## config.mk

```make
export PLATFORM = asap7
export DESIGN_NAME = mult_div_unit
export DESIGN_NICKNAME = d
export VERILOG_FILES = /design/src/rtl/mult_div_unit.sv
export SDC_FILE = /design/constraint.sdc
export NUM_CORES = 2
export LEC_CHECK = 0
export ABC_CLOCK_PERIOD_IN_PS = 1610
export BUFFER_PORTS_ARGS = -buffer_cell BUFx4_ASAP7_75t_R
export CORE_UTILIZATION = 40
export CORNER = TC
export DETAILED_ROUTE_END_ITERATION = 6
export PLACE_DENSITY = 0.55
export SLEW_MARGIN = 20
export SYNTH_ARGS = -nofsm -noshare
export SYNTH_HDL_FRONTEND = slang
export SYNTH_SLANG_ARGS = --single-unit
```

## constraint.sdc

```tcl
# times in ps, capacitances in fF
create_clock -name clk -period 1610 [get_ports clk]
set_input_delay 80.5 -clock clk [delete_from_list [all_inputs] [get_ports clk]]
set_output_delay 80.5 -clock clk [all_outputs]
set_load 2 [all_outputs]
```

## src/rtl/mult_div_unit.sv

```systemverilog
// RV32M execution unit: pipelined multiplier plus iterative radix-2 divider.
// Exports per-entry in-flight tags for decode hazard detection.
module mult_div_unit #(
   parameter int WD_SIZE  = 32,
   parameter int REG_SIZE = 5,
   parameter int STAGES   = 5,
   parameter int DIV_EN   = 1
) (
   input  logic                             clk,
   input  logic                             reset_n,
   input  logic                             op_i,
   input  logic [2:0]                       funct3_i,
   input  logic [WD_SIZE-1:0]               op1_data_i,
   input  logic [WD_SIZE-1:0]               op2_data_i,
   input  logic [REG_SIZE-1:0]              rd_i,
   input  logic                             ctrl_reg_write_i,
   input  logic                             flush_i,
   output logic                             stall_o,
   output logic                             valid_result_o,
   output logic [WD_SIZE-1:0]               result_o,
   output logic [REG_SIZE-1:0]              rd_o,
   output logic                             ctrl_reg_write_o,
   output logic [STAGES:0]                  inflight_valid_o,
   output logic [(STAGES+1)*REG_SIZE-1:0]   inflight_rd_o
);

   localparam int CW = $clog2(WD_SIZE + 1);

   typedef enum logic [1:0] {
      S_IDLE,
      S_SETUP,
      S_ITER,
      S_DONE
   } div_st_t;

   div_st_t r_state;
   div_st_t w_next;

   logic w_acc;
   logic w_mul_acc;
   logic w_div_acc;
   logic w_stall;
   logic w_busy;
   logic w_done;

   assign w_acc     = op_i & ~w_stall & ~flush_i;
   assign w_div_acc = w_acc & funct3_i[2] & (DIV_EN != 0);
   assign w_mul_acc = w_acc & ~w_div_acc;

   // ---------------- multiplier ----------------
   logic                      w_sa;
   logic                      w_sb;
   logic [2*WD_SIZE-1:0]      w_ma;
   logic [2*WD_SIZE-1:0]      w_mb;
   logic [2*WD_SIZE-1:0]      w_prod;
   logic [WD_SIZE-1:0]        w_mres;

   // Low 2*WD bits of the extended product hold both result words.
   always_comb begin
      w_sa   = (funct3_i[1:0] == 2'b01) | (funct3_i[1:0] == 2'b10);
      w_sb   = (funct3_i[1:0] == 2'b01);
      w_ma   = {{WD_SIZE{w_sa & op1_data_i[WD_SIZE-1]}}, op1_data_i};
      w_mb   = {{WD_SIZE{w_sb & op2_data_i[WD_SIZE-1]}}, op2_data_i};
      w_prod = w_ma * w_mb;
      w_mres = '0;
      if (!funct3_i[2]) begin
         if (funct3_i[1:0] == 2'b00)
            w_mres = w_prod[WD_SIZE-1:0];
         else
            w_mres = w_prod[2*WD_SIZE-1:WD_SIZE];
      end
   end

   logic [STAGES-1:0]         r_mv;
   logic [STAGES-1:0]         r_mwe;
   logic [REG_SIZE-1:0]       r_mrd  [STAGES];
   logic [WD_SIZE-1:0]        r_mres [STAGES];

   always_ff @(posedge clk or negedge reset_n) begin
      if (!reset_n) begin
         r_mv  <= '0;
         r_mwe <= '0;
         for (int i = 0; i < STAGES; i++) begin
            r_mrd[i]  <= '0;
            r_mres[i] <= '0;
         end
      end else begin
         r_mv[0]   <= w_mul_acc;
         r_mwe[0]  <= ctrl_reg_write_i;
         r_mrd[0]  <= rd_i;
         r_mres[0] <= w_mres;
         for (int i = 1; i < STAGES; i++) begin
            r_mv[i]   <= r_mv[i-1] & ~flush_i;
            r_mwe[i]  <= r_mwe[i-1];
            r_mrd[i]  <= r_mrd[i-1];
            r_mres[i] <= r_mres[i-1];
         end
      end
   end

   // ---------------- divider ----------------
   logic [WD_SIZE-1:0]        r_a;
   logic [WD_SIZE-1:0]        r_b;
   logic                      r_sgn;
   logic                      r_rem_op;
   logic [REG_SIZE-1:0]       r_rd;
   logic                      r_we;
   logic                      r_neg_q;
   logic                      r_neg_r;
   logic                      r_dz;
   logic [WD_SIZE-1:0]        r_quo;
   logic [WD_SIZE-1:0]        r_dvs;
   logic [WD_SIZE-1:0]        r_rem;
   logic [CW-1:0]             r_cnt;

   logic [WD_SIZE-1:0]        w_abs_a;
   logic [WD_SIZE-1:0]        w_abs_b;
   logic [WD_SIZE:0]          w_sh;
   logic [WD_SIZE:0]          w_diff;
   logic                      w_ge;
   logic [WD_SIZE-1:0]        w_q;
   logic [WD_SIZE-1:0]        w_r;
   logic [WD_SIZE-1:0]        w_dres;

   always_comb begin
      w_abs_a = (r_sgn & r_a[WD_SIZE-1]) ? -r_a : r_a;
      w_abs_b = (r_sgn & r_b[WD_SIZE-1]) ? -r_b : r_b;
      w_sh    = {r_rem, r_quo[WD_SIZE-1]};
      w_diff  = w_sh - {1'b0, r_dvs};
      w_ge    = ~w_diff[WD_SIZE];
      w_q     = r_neg_q ? -r_quo : r_quo;
      w_r     = r_neg_r ? -r_rem : r_rem;
      // Divide by zero leaves |dividend| in the remainder naturally;
      // only the quotient needs overriding.
      if (r_rem_op)
         w_dres = w_r;
      else if (r_dz)
         w_dres = '1;
      else
         w_dres = w_q;
   end

   always_ff @(posedge clk or negedge reset_n) begin
      if (!reset_n) begin
         r_a      <= '0;
         r_b      <= '0;
         r_sgn    <= 1'b0;
         r_rem_op <= 1'b0;
         r_rd     <= '0;
         r_we     <= 1'b0;
         r_neg_q  <= 1'b0;
         r_neg_r  <= 1'b0;
         r_dz     <= 1'b0;
         r_quo    <= '0;
         r_dvs    <= '0;
         r_rem    <= '0;
         r_cnt    <= '0;
      end else begin
         if (w_div_acc) begin
            r_a      <= op1_data_i;
            r_b      <= op2_data_i;
            r_sgn    <= ~funct3_i[0];
            r_rem_op <= funct3_i[1];
            r_rd     <= rd_i;
            r_we     <= ctrl_reg_write_i;
         end
         if (r_state == S_SETUP) begin
            r_neg_q <= r_sgn & (r_a[WD_SIZE-1] ^ r_b[WD_SIZE-1]);
            r_neg_r <= r_sgn & r_a[WD_SIZE-1];
            r_dz    <= (r_b == '0);
            r_quo   <= w_abs_a;
            r_dvs   <= w_abs_b;
            r_rem   <= '0;
            r_cnt   <= '0;
         end else if (r_state == S_ITER) begin
            r_rem <= w_ge ? w_diff[WD_SIZE-1:0] : w_sh[WD_SIZE-1:0];
            r_quo <= {r_quo[WD_SIZE-2:0], w_ge};
            r_cnt <= r_cnt + CW'(1);
         end
      end
   end

   always_ff @(posedge clk or negedge reset_n) begin
      if (!reset_n)
         r_state <= S_IDLE;
      else
         r_state <= w_next;
   end

   always_comb begin
      w_next = r_state;
      unique case (r_state)
         S_IDLE:  if (w_div_acc) w_next = S_SETUP;
         S_SETUP: w_next = S_ITER;
         S_ITER:  if (r_cnt == CW'(WD_SIZE - 1)) w_next = S_DONE;
         S_DONE:  w_next = w_div_acc ? S_SETUP : S_IDLE;
         default: w_next = S_IDLE;
      endcase
      if (flush_i)
         w_next = S_IDLE;
   end

   always_comb begin
      w_stall = (r_state == S_SETUP) | (r_state == S_ITER);
      w_busy  = (r_state != S_IDLE);
      w_done  = (r_state == S_DONE);
   end

   // ---------------- result port ----------------
   always_comb begin
      valid_result_o   = 1'b0;
      result_o         = '0;
      rd_o             = '0;
      ctrl_reg_write_o = 1'b0;
      unique case (1'b1)
         w_done: begin
            valid_result_o   = 1'b1;
            result_o         = w_dres;
            rd_o             = r_rd;
            ctrl_reg_write_o = r_we;
         end
         r_mv[STAGES-1]: begin
            valid_result_o   = 1'b1;
            result_o         = r_mres[STAGES-1];
            rd_o             = r_mrd[STAGES-1];
            ctrl_reg_write_o = r_mwe[STAGES-1];
         end
         default: ;
      endcase
   end

   assign stall_o          = w_stall;
   assign inflight_valid_o = {w_busy, r_mv};

   for (genvar g = 0; g < STAGES; g++) begin : g_ifrd
      assign inflight_rd_o[g*REG_SIZE +: REG_SIZE] = r_mrd[g];
   end
   assign inflight_rd_o[STAGES*REG_SIZE +: REG_SIZE] = r_rd;

endmodule

```

==> flow_metrics.py <==
metrics = {
    "yosys": {
        "ys_ff_latch": 374,
        "async_flop_share": 1.00,
        "mappedNetlistArea_sq_um": 821,
        "ys_types": 45,
        "synth-warning-count": 1,
        "yosysSeqAreaShare": 0.173,
        "synthTopCellsByArea": "FAx1 (25%), DFFASRHQNx1 (17%), AND2x2 (11%), INVx1 (11%), XNOR2x2 (7.4%)",
        "synth_area_per_cell_sq_um": 0.115,
        "syn_inst": 7148,
        "synth_area_leader_cell": "FAx1",
        "synth_top_area_share": 0.254,
        "ys.flop_type": "DFFASRHQNx1",
    },
    "die": {
        "die_w_um": 47.3,
        "fp-row-count": 167,
        "fp.coreArea_sq_mm": 0.00204,
        "die-area_sq_mm": 0.00224,
        "initial_core_util": 0.402,
        "die_h_um": 47.3,
        "ioPinCount": 153,
    },
    "finish": {
        "fin_nets": 8457,
        "n_fill_cell": 10900,
        "drive_above_1_share": 0.304,
        "area_growth_pct": 4.19,
        "diodes": 0,
        "utilization": 0.419,
        "finalNonFillerCells": 7793,
    },
    "placed_design": {
        "globalplace.congestion": 0.593,
        "post-place-ws_ps": 284,
        "port_buffers": 152,
        "dp_hpwl_um": 15600,
        "placed_cells": 7738,
    },
    "clocking": {
        "clock_sinks": 374,
        "cts_root_buf": "BUFx16f",
        "cts_buffers": 23,
        "cts_setup_buffers": 0,
        "clk_pin_slew_worst_paths_ps": 16,
        "h-tree-depth": 1,
        "ctsResizeCount": 0,
        "cts_tree": "done",
        "clk_path_buf_depth": 3,
        "clk_latency_ps": 86,
    },
    "critical_path": {
        "crit_type": "input pin to register",
        "worst_path_most_repeated_cell": "FAx1",
        "r2r-end": "r_rem[1]",
        "crit_required_ps": 1683,
        "start_kind": "input pin",
        "worst_ep_arrival_time_ps": 1341,
        "critPathCaptureType": "register",
        "reg2regPathDepth": 17,
        "cpMaxStageDelayCell": "FAx1",
        "rrSetupSlack_ps": 793,
        "r2r-start": "r_quo[31]",
        "cpPeakStageDelay_ps": 71,
        "cp_max_fo": 39,
    },
    "sta": {
        "hold_viol_final": 0,
        "rsz0062_at_grt": "false",
        "slew_headroom": 0.185,
        "post-route-period-util": 0.788,
        "finalCriticalPeriod_ps": 1268,
        "worst_pin_slew_ps": 261,
        "fmax_ghz": 0.789,
        "setup_viol": 0,
        "finalWorstSetupSlack_ps": 342,
        "fin_tns_setup_ps": 0,
        "fin_worst_skew_ps": 9.48,
        "timing_max_transition_violations_final": 0,
    },
    "global_routing": {
        "grt_max_degree": 173,
        "grtUsageTotal": 0.109,
        "gr-total-overflow": 0,
        "grt_pass1_wl_um": 30500,
        "grt_pass1_vias": 52300,
    },
    "detailed_routing": {
        "drc": 0,
        "route.m3.wl_um": 10200,
        "dr_wl_m4_um": 1890,
        "vias": 55300,
        "drt_iter0_markers": 1236,
        "ant_nets": 0,
        "vias_per_cell": 7.09,
        "drt-total-wl_um": 20000,
        "wirelength_m2_um": 7480,
        "drtPass1Iterations": 4,
        "wl_per_cell_um": 2.56,
    },
    "worst_hold_path": {
        "hp-class": "input pin to asynchronous set/reset pin",
    },
    "flow_run": {
        "maxCapViolations": 0,
    },
    "status": {
        "status": "completed",
    },
}
stage by stage:
stage / hold slack, ps / instance area [sq um]
after floorplan: 46.6 / 837
after global placement: 46.6 / 840
after detailed placement: 46.9 / 840
after CTS: 4.06 / 853
after global routing: 4.73 / 855
final: 9.12 / 855
repair_timing:
action,4_1_cts,5_1_grt
endpoints found under the setup margin,0,0
hold endpoints to repair,31,0
hold buffers,7,0
logic make-up (layout without fill, tap and decap cells):
family / after synthesis / count (layout) / synth area share
flops: 374 / 374 / 0.173
compound gates: 770 / 770 / 0.101
buf+inv: 2492 / 2346 / 0.147
other cells: 1 / 374 / 0.0000533
simple gates: 1803 / 1803 / 0.196
fa+ha+maj: 1149 / 1149 / 0.274
xor+xnor: 559 / 559 / 0.109
layout by cell type (no fill, tap or decap), types with 8 or more instances in the layout:
cell / Yosys / layout
AOI21x1: 21 / 21
OAI22x1: 36 / 36
OR2x2: 67 / 67
OR3x1: 79 / 79
INVx1: 2093 / 2092
AND4x1: 39 / 39
AO22x1: 19 / 19
AO32x1: 53 / 53
BUFx4: 0 / 151
BUFx24: 0 / 25
FAx1: 1021 / 1021
NOR2x1: 215 / 215
AO21x1: 333 / 333
MAJx2: 128 / 128
OA211x2: 61 / 61
XOR2x2: 177 / 177
OA21x2: 90 / 90
DFFASRHQNx1: 374 / 374
BUFx2: 395 / 11
TIEHIx1: 1 / 374
OR4x1: 8 / 8
OAI21x1: 92 / 92
XNOR2x2: 379 / 379
AND2x2: 1050 / 1050
AO221x1: 39 / 39
AND5x1: 11 / 11
NAND2x1: 202 / 202
BUFx3: 3 / 40
AND3x1: 102 / 102
synthesized netlist by cell type (53+ instances only):
cell,count
INVx1,2093
OR2x2,67
OA21x2,90
MAJx2,128
BUFx2,395
OR3x1,79
FAx1,1021
AND3x1,102
AO21x1,333
OA211x2,61
DFFASRHQNx1,374
OAI21x1,92
AND2x2,1050
AO32x1,53
XOR2x2,177
NAND2x1,202
NOR2x1,215
XNOR2x2,379
worst max path at each step:
stage                        startpoint           to  slack, ps  cells past startpoint
after detailed placement    funct3_i[1]  r_mres[154]        284                     34
final                     op1_data_i[9]  r_mres[159]        342                     35
after CTS                   funct3_i[1]  r_mres[154]        385                     32
after global placement    op1_data_i[9]  r_mres[159]        280                     35
after floorplan           op1_data_i[1]  r_mres[154]        340                     40
after global routing      op1_data_i[9]  r_mres[159]        302                     35
flip-flops by register name (all words and copies together), names as in the netlist:
register and count:
r_quo 32, r_b 32, r_sgn 1, r_dz 1, r_neg_r 1, r_neg_q 1
r_state 2, inflight_rd_o 25, r_we 1, r_dvs 32, r_rem_op 1, r_a 32
r_rem 32, r_cnt 6, r_mwe 5, r_rd 5, r_mv 5, r_mres 160
worst max-delay path: cells and delay by family:
family | cells | cell delay [ps]
AO/OA/AOI/OAI | 12 | 352
adder cells (fa/ha/maj) | 11 | 480
buffers and inverters | 7 | 155
XOR/XNOR | 2 | 71
AND/OR/NAND/NOR | 3 | 137
final cells by class:
class / instances / area (sq um) / area share
Tie cell: 374 / 16.4 / 0.0191
Sequential cell: 374 / 142 / 0.166
Tap cell: 418 / 12.2 / 0.0143
Timing Repair Buffer: 212 / 23.1 / 0.0270
Clock inverter: 10 / 1.21 / 0.00142
Inverter: 2093 / 91.6 / 0.107
Multi-Input combinational cell: 4281 / 558 / 0.653
Clock buffer: 31 / 10.8 / 0.0126
layer usage:
| layer | global-route usage | vias to the layer above | part of all wire |
|---|---|---|---|
| M3 | 0.230 | 3051 | 0.51 |
| M2 | 0.267 | 33400 | 0.37 |
| M7 | 0 | - | 0 |
| M4 | 0.0176 | 209 | 0.095 |
| M6 | 0 | 0 | 0.00015 |
| M5 | 0.0141 | 6 | 0.019 |
| M1 | - | 18500 | - |
Power is left out: the tool's default activity adds up to more than one toggle a clock period on the data nets, which glitch-free logic cannot reach.
